==> src/rtl/controle_senha_pkg.sv <==
// Shared state encoding and default parameter values for the DigiLock control unit.
package controle_senha_pkg;

  typedef enum logic [2:0] {
    OCIOSO,
    CONFIG,
    VERIFICA,
    ABERTO,
    BLOQUEIO
  } estado_t;

  localparam int NUM_DIGITOS_PADRAO     = 4;
  localparam int LARG_DIGITO_PADRAO     = 4;
  localparam int MAX_TENTATIVAS_PADRAO  = 3;
  localparam int CICLOS_ABERTO_PADRAO   = 8;
  localparam int CICLOS_BLOQUEIO_PADRAO = 16;
  localparam int CICLOS_TIMEOUT_PADRAO  = 32;

  function automatic int maximo3(input int a, input int b, input int c);
    int m;
    m = (a > b) ? a : b;
    return (m > c) ? m : c;
  endfunction

endpackage

==> src/rtl/controle_senha_param_temporizador.sv <==
// Loadable down-counter that stops at zero; shared by the open, lockout and
// digit-timeout phases of the lock controller.
module temporizador_param #(
  parameter int LARGURA = 5
) (
  input  logic               clk,
  input  logic               reset,
  input  logic               load,
  input  logic [LARGURA-1:0] valor,
  input  logic               en,
  output logic               zero
);

  logic [LARGURA-1:0] cont;

  always_ff @(posedge clk or posedge reset) begin
    if (reset) begin
      cont <= '0;
    end else if (load) begin
      cont <= valor;
    end else if (en && (cont != '0)) begin
      cont <= cont - 1'b1;
    end
  end

  assign zero = (cont == '0);

endmodule

==> src/rtl/controle_senha_param.sv <==
// DigiLock control unit: password storage, digit sequencing, attempt counting,
// lockout and timed unlock. Optional per-digit idle timeout: TIMEOUT_DIGITO_EN.
//
// state    | meaning
// OCIOSO   | idle, waiting for the first digit of a sequence
// CONFIG   | collecting a new password into the shadow buffer
// VERIFICA | comparing entered digits against the stored password
// ABERTO   | lock open for CICLOS_ABERTO cycles
// BLOQUEIO | lockout for CICLOS_BLOQUEIO cycles, keys ignored
module controle_senha_param
  import controle_senha_pkg::*;
#(
  parameter int NUM_DIGITOS     = NUM_DIGITOS_PADRAO,
  parameter int LARG_DIGITO     = LARG_DIGITO_PADRAO,
  parameter int MAX_TENTATIVAS  = MAX_TENTATIVAS_PADRAO,
  parameter int CICLOS_ABERTO   = CICLOS_ABERTO_PADRAO,
  parameter int CICLOS_BLOQUEIO = CICLOS_BLOQUEIO_PADRAO,
  parameter int CICLOS_TIMEOUT  = CICLOS_TIMEOUT_PADRAO
) (
  input  logic                           clk,
  input  logic                           reset,
  input  logic                           modo,
  input  logic                           tecla_ativada,
  input  logic [LARG_DIGITO-1:0]         tecla,
  output logic                           aberto,
  output logic                           erro,
  output logic                           bloqueado,
  output logic                           senha_gravada,
  output logic                           configurando,
  output logic [$clog2(NUM_DIGITOS)-1:0] indice
);

  localparam int IW   = $clog2(NUM_DIGITOS);
  localparam int FW   = $clog2(MAX_TENTATIVAS + 1);
  localparam int TMAX = maximo3(CICLOS_ABERTO, CICLOS_BLOQUEIO, CICLOS_TIMEOUT);
  localparam int TW   = (TMAX > 1) ? $clog2(TMAX) : 1;

  localparam logic [IW-1:0] ULTIMO      = IW'(NUM_DIGITOS - 1);
  localparam logic [FW-1:0] FALHA_LIMITE = FW'(MAX_TENTATIVAS - 1);
  localparam logic [TW-1:0] T_ABERTO    = TW'(CICLOS_ABERTO - 1);
  localparam logic [TW-1:0] T_BLOQUEIO  = TW'(CICLOS_BLOQUEIO - 1);
  localparam logic [TW-1:0] T_TIMEOUT   = TW'(CICLOS_TIMEOUT - 1);

`ifdef TIMEOUT_DIGITO_EN
  localparam bit TMO_EN = 1'b1;
`else
  localparam bit TMO_EN = 1'b0;
`endif

  estado_t                estado;
  logic                   prev;
  logic [LARG_DIGITO-1:0] senha [NUM_DIGITOS];
  logic [LARG_DIGITO-1:0] novo  [NUM_DIGITOS];
  logic                   senha_valida;
  logic                   dif;
  logic [FW-1:0]          falhas;

  logic          aceita;
  logic          ultimo;
  logic          dif_final;
  logic          acerto;
  logic          esgotou;
  logic          expira;
  logic          tempo_zero;
  logic          carga;
  logic [TW-1:0] valor_carga;
  logic          en_tempo;

  assign aceita    = tecla_ativada & ~prev;
  assign ultimo    = (indice == ULTIMO);
  assign dif_final = dif | (tecla != senha[indice]);
  // Without a committed password every verification is a mismatch.
  assign acerto    = ~dif_final & senha_valida;
  assign esgotou   = (falhas == FALHA_LIMITE);
  assign expira    = TMO_EN && ((estado == CONFIG) || (estado == VERIFICA)) && tempo_zero;
  assign en_tempo  = (estado != OCIOSO);

  always_comb begin
    carga       = 1'b0;
    valor_carga = '0;
    case (estado)
      OCIOSO: begin
        if (aceita && !(modo && senha_valida)) begin
          carga       = TMO_EN;
          valor_carga = T_TIMEOUT;
        end
      end
      CONFIG: begin
        if (aceita && !expira && !ultimo) begin
          carga       = TMO_EN;
          valor_carga = T_TIMEOUT;
        end
      end
      VERIFICA: begin
        if (aceita && !expira) begin
          if (ultimo) begin
            carga       = 1'b1;
            valor_carga = acerto ? T_ABERTO : T_BLOQUEIO;
          end else begin
            carga       = TMO_EN;
            valor_carga = T_TIMEOUT;
          end
        end
      end
      ABERTO: begin
        if (aceita && modo && !tempo_zero) begin
          carga       = TMO_EN;
          valor_carga = T_TIMEOUT;
        end
      end
      default: ;
    endcase
  end

  temporizador_param #(
    .LARGURA(TW)
  ) u_tempo (
    .clk   (clk),
    .reset (reset),
    .load  (carga),
    .valor (valor_carga),
    .en    (en_tempo),
    .zero  (tempo_zero)
  );

  always_ff @(posedge clk or posedge reset) begin
    if (reset) begin
      estado        <= OCIOSO;
      prev          <= 1'b0;
      senha         <= '{default: '0};
      novo          <= '{default: '0};
      senha_valida  <= 1'b0;
      dif           <= 1'b0;
      falhas        <= '0;
      indice        <= '0;
      aberto        <= 1'b0;
      erro          <= 1'b0;
      bloqueado     <= 1'b0;
      senha_gravada <= 1'b0;
      configurando  <= 1'b0;
    end else begin
      prev          <= tecla_ativada;
      erro          <= 1'b0;
      senha_gravada <= 1'b0;
      case (estado)
        OCIOSO: begin
          if (aceita) begin
            if (modo) begin
              if (!senha_valida) begin
                estado       <= CONFIG;
                configurando <= 1'b1;
                novo[0]      <= tecla;
                indice       <= IW'(1);
              end else begin
                erro <= 1'b1;
              end
            end else begin
              estado <= VERIFICA;
              dif    <= (tecla != senha[0]);
              indice <= IW'(1);
            end
          end
        end

        CONFIG: begin
          if (expira) begin
            estado       <= OCIOSO;
            configurando <= 1'b0;
            indice       <= '0;
            erro         <= 1'b1;
          end else if (aceita) begin
            novo[indice] <= tecla;
            if (ultimo) begin
              // The final digit bypasses the shadow buffer so the commit lands on this edge.
              for (int i = 0; i < NUM_DIGITOS - 1; i++) senha[i] <= novo[i];
              senha[NUM_DIGITOS-1] <= tecla;
              senha_valida  <= 1'b1;
              falhas        <= '0;
              senha_gravada <= 1'b1;
              estado        <= OCIOSO;
              configurando  <= 1'b0;
              indice        <= '0;
            end else begin
              indice <= indice + 1'b1;
            end
          end
        end

        VERIFICA: begin
          if (expira) begin
            estado <= OCIOSO;
            indice <= '0;
            erro   <= 1'b1;
          end else if (aceita) begin
            dif <= dif_final;
            if (ultimo) begin
              indice <= '0;
              if (acerto) begin
                estado <= ABERTO;
                aberto <= 1'b1;
                falhas <= '0;
              end else if (esgotou) begin
                estado    <= BLOQUEIO;
                bloqueado <= 1'b1;
                falhas    <= '0;
              end else begin
                estado <= OCIOSO;
                falhas <= falhas + 1'b1;
                erro   <= 1'b1;
              end
            end else begin
              indice <= indice + 1'b1;
            end
          end
        end

        ABERTO: begin
          if (tempo_zero) begin
            estado <= OCIOSO;
            aberto <= 1'b0;
          end else if (aceita && modo) begin
            estado       <= CONFIG;
            aberto       <= 1'b0;
            configurando <= 1'b1;
            novo[0]      <= tecla;
            indice       <= IW'(1);
          end
        end

        BLOQUEIO: begin
          if (tempo_zero) begin
            estado    <= OCIOSO;
            bloqueado <= 1'b0;
          end
        end

        default: begin
          estado <= OCIOSO;
        end
      endcase
    end
  end

endmodule

==> config.mk <==
export PLATFORM = asap7
export DESIGN_NAME = controle_senha_param
export DESIGN_NICKNAME = d
export VERILOG_FILES = /design/src/rtl/controle_senha_pkg.sv /design/src/rtl/controle_senha_param_temporizador.sv /design/src/rtl/controle_senha_param.sv
export SDC_FILE = /design/constraint.sdc
export NUM_CORES = 1
export LEC_CHECK = 0
export CELL_PAD_IN_SITES_DETAIL_PLACEMENT = 1
export CELL_PAD_IN_SITES_GLOBAL_PLACEMENT = 1
export CORE_MARGIN = 1.5
export CORE_UTILIZATION = 45
export CORNER = TC
export CTS_BUF_LIST = BUFx8_ASAP7_75t_R
export CTS_CLUSTER_DIAMETER = 40
export DETAILED_ROUTE_END_ITERATION = 6
export DONT_BUFFER_PORTS = 1
export PLACE_DENSITY = 0.81
export SETUP_SLACK_MARGIN = 5.0
export SYNTH_ARGS = -nofsm -noshare
export SYNTH_HDL_FRONTEND = slang
export SYNTH_SLANG_ARGS = --single-unit
==> constraint.sdc <==
# times in ps, capacitances in fF
create_clock -name clk -period 710 [get_ports clk]
set_clock_uncertainty 10 [all_clocks]
set_input_delay 177.5 -clock clk [delete_from_list [all_inputs] [get_ports clk]]
set_output_delay 177.5 -clock clk [all_outputs]
set_load 2 [all_outputs]
==> impl_metrics.py, run 1 <==
metrics = {
    "worst_setup_path": {
        "endpoint_kind": "output pin",
        "arrival_ps": 223,
        "crit_fanout": 20,
        "cpPeakStageDelay_ps": 133,
        "crit_required_ps": 523,
        "rr_worst_depth": 6,
        "worstPathCellList": "INVx3",
        "path_delay_family": "flip-flops",
        "worst-path-stages": 1,
        "crit_type": "reg2out",
        "slowest_stage": "DFFASRHQNx1",
        "start_kind": "flip-flop",
        "critPathBufInv": 1,
    },
    "layout": {
        "drive_gt1_frac": 0.244,
        "diodes": 0,
        "multi_input_area_um2": 19.2,
        "finalNonFillerCells": 379,
        "synthToLayoutAreaGrowth_pct": 8.96,
        "ff_latch_area_um2": 18.2,
        "fin_nets": 318,
        "num-fill-cells": 570,
    },
    "drt": {
        "via_per_inst": 6.89,
        "wl_m3_um": 378,
        "drc": 0,
        "wl_per_cell_um": 2.02,
        "drt_wl_total_um": 765,
        "drtPass1Iterations": 3,
        "ant_nets": 0,
        "drt_iter0_drc": 116,
        "wl_m4_um": 71,
        "wl_m2_um": 299,
        "num_vias": 2613,
    },
    "timing": {
        "slew_headroom": 0.303,
        "tightest_slew_ps": 223,
        "setup-violations-final": 0,
        "fin_crit_sh": 0.578,
        "setup-tns-final_ps": 0,
        "drv_slew": 0,
        "max_freq_mhz": 2440,
        "min_period_ps": 410,
        "rsz0062_at_grt": "false",
        "finalHoldViolations": 0,
    },
    "power_and_ir_drop": {
        "power_leakage_nw": 28.7,
        "power_frac_seq": 0.424,
        "powerDensity_nw_per_um2": 8660,
        "switchingPower_mw": 0.146,
        "ir_worst_vdd_mv": 2.23,
        "combinationalPowerShare": 0.427,
        "p_sw_frac": 0.384,
        "clockPowerShare": 0.149,
        "internal-power_mw": 0.233,
        "power.total_mw": 0.379,
    },
    "yosys": {
        "ys_types": 38,
        "postSynthAreaPerCell_um2": 0.147,
        "synth-async-reset-ratio": 1.00,
        "syn-instance-count": 273,
        "mappedNetlistArea_um2": 40.2,
        "synth-main-ff-cell": "DFFASRHQNx1",
        "yosys_warnings": 1,
        "synth.ff_latch_count": 48,
        "seq_area_frac_synth": 0.453,
    },
    "grt": {
        "grt_pass1_vias": 2423,
        "gr-total-overflow": 0,
        "grt_max_degree": 49,
        "grt_pass1_wl_mm": 1.22,
        "track_usage": 0.0619,
    },
    "place": {
        "io_buffers": 0,
        "dp_cells": 371,
        "dpl.hpwl_um": 554,
        "place.gp.congestion": 0.527,
    },
    "floorplanning": {
        "core_um2": 86.3,
        "pin_count": 15,
        "die_w_um": 12.4,
        "dieArea_um2": 155,
        "initial_utilization": 0.466,
        "num_rows": 34,
        "die_y_um": 12.4,
    },
    "cts": {
        "cts_max_level": 2,
        "ctsRootBufferMaster": "BUFx8",
        "cts_made_buffers": 5,
        "cts_buffer_depth": 2,
        "cts_tree": "done",
        "cts_resized": 0,
        "cts_setup_buffers": 0,
        "clk_pin_slew_ps": 20,
        "clock-sinks": 48,
        "clock_latency_ps": 50,
        "hold_buffers": 0,
    },
    "job": {
        "max_cap_viol_count": 0,
    },
    "status": {
        "status": "completed",
    },
    "worst_hold_path": {
        "holdPathStages": 1,
        "hold_path_class": "reg2reg",
    },
}
==> final cells by class <==
type                       count  area share
multi-input combinational    182       0.438
sequential                    48       0.416
tie                           48      0.0480
tap                           68      0.0453
inverter                      25      0.0273
clock buffer                   5      0.0200
clock inverter                 3     0.00633
==> state kept, by name (all words and copies together) (netlist names) <==
register,flops
aberto,1
bloqueado,1
configurando,1
dif,1
erro,1
estado,3
falhas,2
indice,2
novo,12
prev,1
senha,16
senha_gravada,1
senha_valida,1
u_tempo.cont,5
==> layer usage <==
metal  part of all wire  vias up  track usage
M1                    -      955            -
M2                 0.39     1539        0.145
M3                 0.49      110        0.125
M4                0.093        9       0.0173
M5                0.020        0       0.0143
M6                    0        0            0
M7                    0        -            0
==> metrics by stage <==
stage / worst slack [ps] / util / cell area (um^2) / hold slack [ps]
floorplan: 318 / - / 42.2 / 44.9
global placement: 257 / 0.494 / 42.6 / 48.3
detailed placement: 255 / 0.494 / 42.6 / 49.0
CTS: 301 / 0.508 / 43.8 / 49.1
global route: 294 / 0.508 / 43.8 / 51.3
finish: 300 / 0.508 / 43.8 / 47.9
==> power by group through the flow <==
| stage | clock network, mW | registers [mW] | logic, mW |
|---|---|---|---|
| 5_1_grt | 0.0593 | 0.164 | 0.170 |
| 3_5_place_dp | 0 | 0.163 | 0.162 |
| 4_1_cts | 0.0571 | 0.161 | 0.162 |
| 2_1_floorplan | 0 | 0.148 | 0.166 |
| 6_report | 0.0565 | 0.161 | 0.162 |
| 3_3_place_gp | 0 | 0.162 | 0.159 |
==> cells by family after synthesis <==
kind of cell           count (synthesis)  synth area share
AO/OA/AOI/OAI                         72             0.207
XOR/XNOR                               8            0.0319
buffers and inverters                 42            0.0693
flip-flops                            48             0.453
other                                  1           0.00109
AND/OR/NAND/NOR                      102             0.238
==> synth_stat cells (all sizes together) (5+ instances only) <==
cell	number	share of area
DFFASRHQN	48	0.45
NAND2	37	0.083
INV	25	0.029
OA21	23	0.058
AND3	20	0.044
BUF	17	0.040
AOI21	13	0.038
AO21	11	0.024
OR3	11	0.024
OA211	9	0.026
OR2	8	0.017
AND2	7	0.017
XOR2	7	0.028
AND4	6	0.015
NOR2	5	0.011
OAI21	5	0.015
==> path summary, 6_finish.rpt <==
kind,start,to,slack [ps]
worst min register to register,senha[5],senha[5],48
min in group asynchronous,reset,senha_gravada,141
worst max register to register,estado[2],falhas[0],307
worst min-delay path,senha[5],senha[5],48
max in group asynchronous,reset,u_tempo.cont[3],499
worst max-delay path,indice[1],indice[1],300
==> placed cells by master (no fill, tap or decap), types with 2 or more instances in the layout <==
master,count
NAND2x1,35
OAI21x1,5
AO21x1,11
NAND2x2,2
AND4x1,6
XOR2x2,7
OR2x2,8
OA22x2,2
AND2x2,6
OR4x1,2
NOR2x1,5
OR3x1,11
DFFASRHQNx1,48
OA21x2,23
NAND3x1,2
AOI21x1,13
OA211x2,9
AOI211x1,2
INVx1,20
AND3x1,20
BUFx8,5
NOR3x1,2
TIEHIx1,48
AND5x1,2
INVx2,3
INVx3,3
No activity file was read; power rests on OpenSTA's default activity.
==> run 2: changes to the inputs <==
--- a/config.mk
+++ b/config.mk
@@ -14,7 +14,7 @@
 export CTS_CLUSTER_DIAMETER = 40
 export DETAILED_ROUTE_END_ITERATION = 6
 export DONT_BUFFER_PORTS = 1
-export PLACE_DENSITY = 0.81
+export PLACE_DENSITY = 0.83
 export SETUP_SLACK_MARGIN = 5.0
 export SYNTH_ARGS = -nofsm -noshare
 export SYNTH_HDL_FRONTEND = slang
==> constraint.sdc (replaced) <==
# times in ps, capacitances in fF
create_clock -name clk -period 330 [get_ports clk]
set_clock_uncertainty 10 [all_clocks]
set_input_delay 82.5 -clock clk [delete_from_list [all_inputs] [get_ports clk]]
set_output_delay 82.5 -clock clk [all_outputs]
set_load 2 [all_outputs]
==> run 2 against run 1 <==
Die area unchanged. Worst setup slack got worse by 280 ps. Count of clock-buffer cells in the layout unchanged. First-iteration DRC count shrank 59%. Critical path type is now reg2reg. Largest cell class unchanged.
==> impl_metrics.py, run 2 (synthesis results as in run 1) <==
metrics = {
    "status": {
        "status": "completed",
    },
    "drt": {
        "drt_iter0_drc": 48,
        "num_vias": 2645,
        "wl_m3_um": 416,
        "wl_m2_um": 300,
        "drc": 0,
        "drtPass1Iterations": 3,
        "ant_nets": 0,
        "wl_per_cell_um": 2.02,
        "drt_wl_total_um": 785,
        "via_per_inst": 6.82,
        "wl_m4_um": 55,
    },
    "place": {
        "dpl.hpwl_um": 589,
        "place_area_um2": 43.6,
        "dpl_worst_slack_ps": 20.2,
        "place.gp.congestion": 0.549,
        "dp_cells": 381,
        "io_buffers": 0,
    },
    "cts": {
        "hold_buffers": 0,
        "cts_buffer_depth": 2,
        "cts_max_level": 2,
        "cts_made_buffers": 5,
        "cts_tree": "done",
        "ctsRootBufferMaster": "BUFx8",
        "clock_latency_ps": 50,
        "clock-sinks": 48,
        "clk_pin_slew_ps": 21,
        "cts_setup_buffers": 0,
        "cts_resized": 0,
    },
    "layout": {
        "fin_area_um2": 44.6,
        "synthToLayoutAreaGrowth_pct": 11.1,
        "diodes": 0,
        "largest_register_ff_count": 16,
        "regMostFlops": "senha",
        "utilization": 0.518,
        "fin_nets": 328,
        "finalNonFillerCells": 388,
        "final_cell_mix": "DFFASRHQNx1, TIEHIx1, NAND2x1",
        "drive_gt1_frac": 0.266,
        "top_regs": "senha (16), novo (12), u_tempo.cont (5)",
    },
    "grt": {
        "grt_util_m3": 0.142,
        "grt_pass1_wl_mm": 1.25,
        "gr-total-overflow": 0,
        "grt_use_m2": 0.135,
        "grt_pass1_vias": 2556,
        "track_usage": 0.0635,
        "busiest_layer": "M3",
        "m4_usage": 0.0157,
        "grt_max_degree": 49,
    },
    "timing": {
        "fin_crit_sh": 0.953,
        "hold_ws_ps": 5.58,
        "setup_ws_ps": 15.5,
        "max_freq_mhz": 3180,
        "setup-tns-final_ps": 0,
        "min_period_ps": 314,
        "setup-violations-final": 0,
        "drv_slew": 0,
        "tightest_slew_ps": 210,
        "rsz0062_at_grt": "false",
        "slew_headroom": 0.345,
        "finalHoldViolations": 0,
    },
    "worst_setup_path": {
        "r2r_slack_ps": 16,
        "crit_type": "reg2reg",
        "rr_startpoint": "indice[1]",
        "start_kind": "flip-flop",
        "arrival_ps": 335,
        "rr_worst_depth": 7,
        "crit_required_ps": 351,
        "rr_endpoint": "falhas[0]",
        "endpoint_kind": "flip-flop",
        "crit_fanout": 20,
    },
    "floorplanning": {
        "die_w_um": 12.4,
        "initial_utilization": 0.466,
        "die_y_um": 12.4,
        "dieArea_um2": 155,
        "pin_count": 15,
        "num_rows": 34,
        "core_um2": 86.3,
    },
    "power_and_ir_drop": {
        "ir_worst_vdd_mv": 4.05,
        "power.total_mw": 0.827,
        "power_leakage_nw": 30.3,
        "powerDensity_nw_per_um2": 18500,
    },
    "worst_hold_path": {
        "hold_path_end": "prev",
        "holdCritStartpoint": "tecla_ativada",
        "holdPathStages": 0,
        "hold_path_class": "in2reg",
    },
    "job": {
        "max_cap_viol_count": 0,
    },
}
## run 2: cell count changes in the layout (fill, tap and decap cells not counted)
| cell | before | now |
|---|---|---|
| BUFx3 | 0 | 8 |
| BUFx6f | 0 | 2 |
| INVx3 | 3 | 4 |
| INVx4 | 1 | 0 |
| INVx6 | 1 | 0 |
## run 2: critical path, stage by stage (launching register included)
cell         delay, ps
DFFASRHQNx1         62
BUFx6f              29
AND2x2              27
AO21x1              25
OA221x2             34
OA211x2             44
NAND2x1             24
AO32x2              34
## run 2: how the worst max path moves through the flow
stage / from / endpoint / slack (ps) / cells past startpoint
6_report: indice[1] / falhas[0] / 16 / 7
5_1_grt: u_tempo.cont[1] / estado[0] / 7 / 6
4_1_cts: u_tempo.cont[1] / estado[0] / 16 / 6
3_5_place_dp: u_tempo.cont[1] / estado[0] / 20 / 6
3_3_place_gp: indice[1] / bloqueado / 21 / 7
2_1_floorplan: modo / novo[12] / 33 / 8
## run 2: cell type report
| cell class | count | area (um^2) |
|---|---|---|
| Timing Repair Buffer | 10 | 0.991 |
| Sequential cell | 48 | 18.2 |
| Multi-Input combinational cell | 182 | 19.2 |
| Tap cell | 68 | 1.98 |
| Inverter | 25 | 1.20 |
| Clock buffer | 5 | 0.875 |
| Fill cell | 598 | 41.6 |
| Clock inverter | 2 | 0.146 |
| Tie cell | 48 | 2.10 |
## run 2: metal layers
metal,up-vias,part of all wire
M1,974,-
M2,1543,0.38
M3,114,0.53
M4,14,0.070
M5,0,0.017
M6,0,0
M7,-,0
## run 2: power breakdown
part	switching (mW)	total [mW]	internal (mW)
combinational	0.202	0.397	0.195
clock	0.0579	0.112	0.0544
sequential	0.0531	0.318	0.265
total	0.313	0.827	0.515
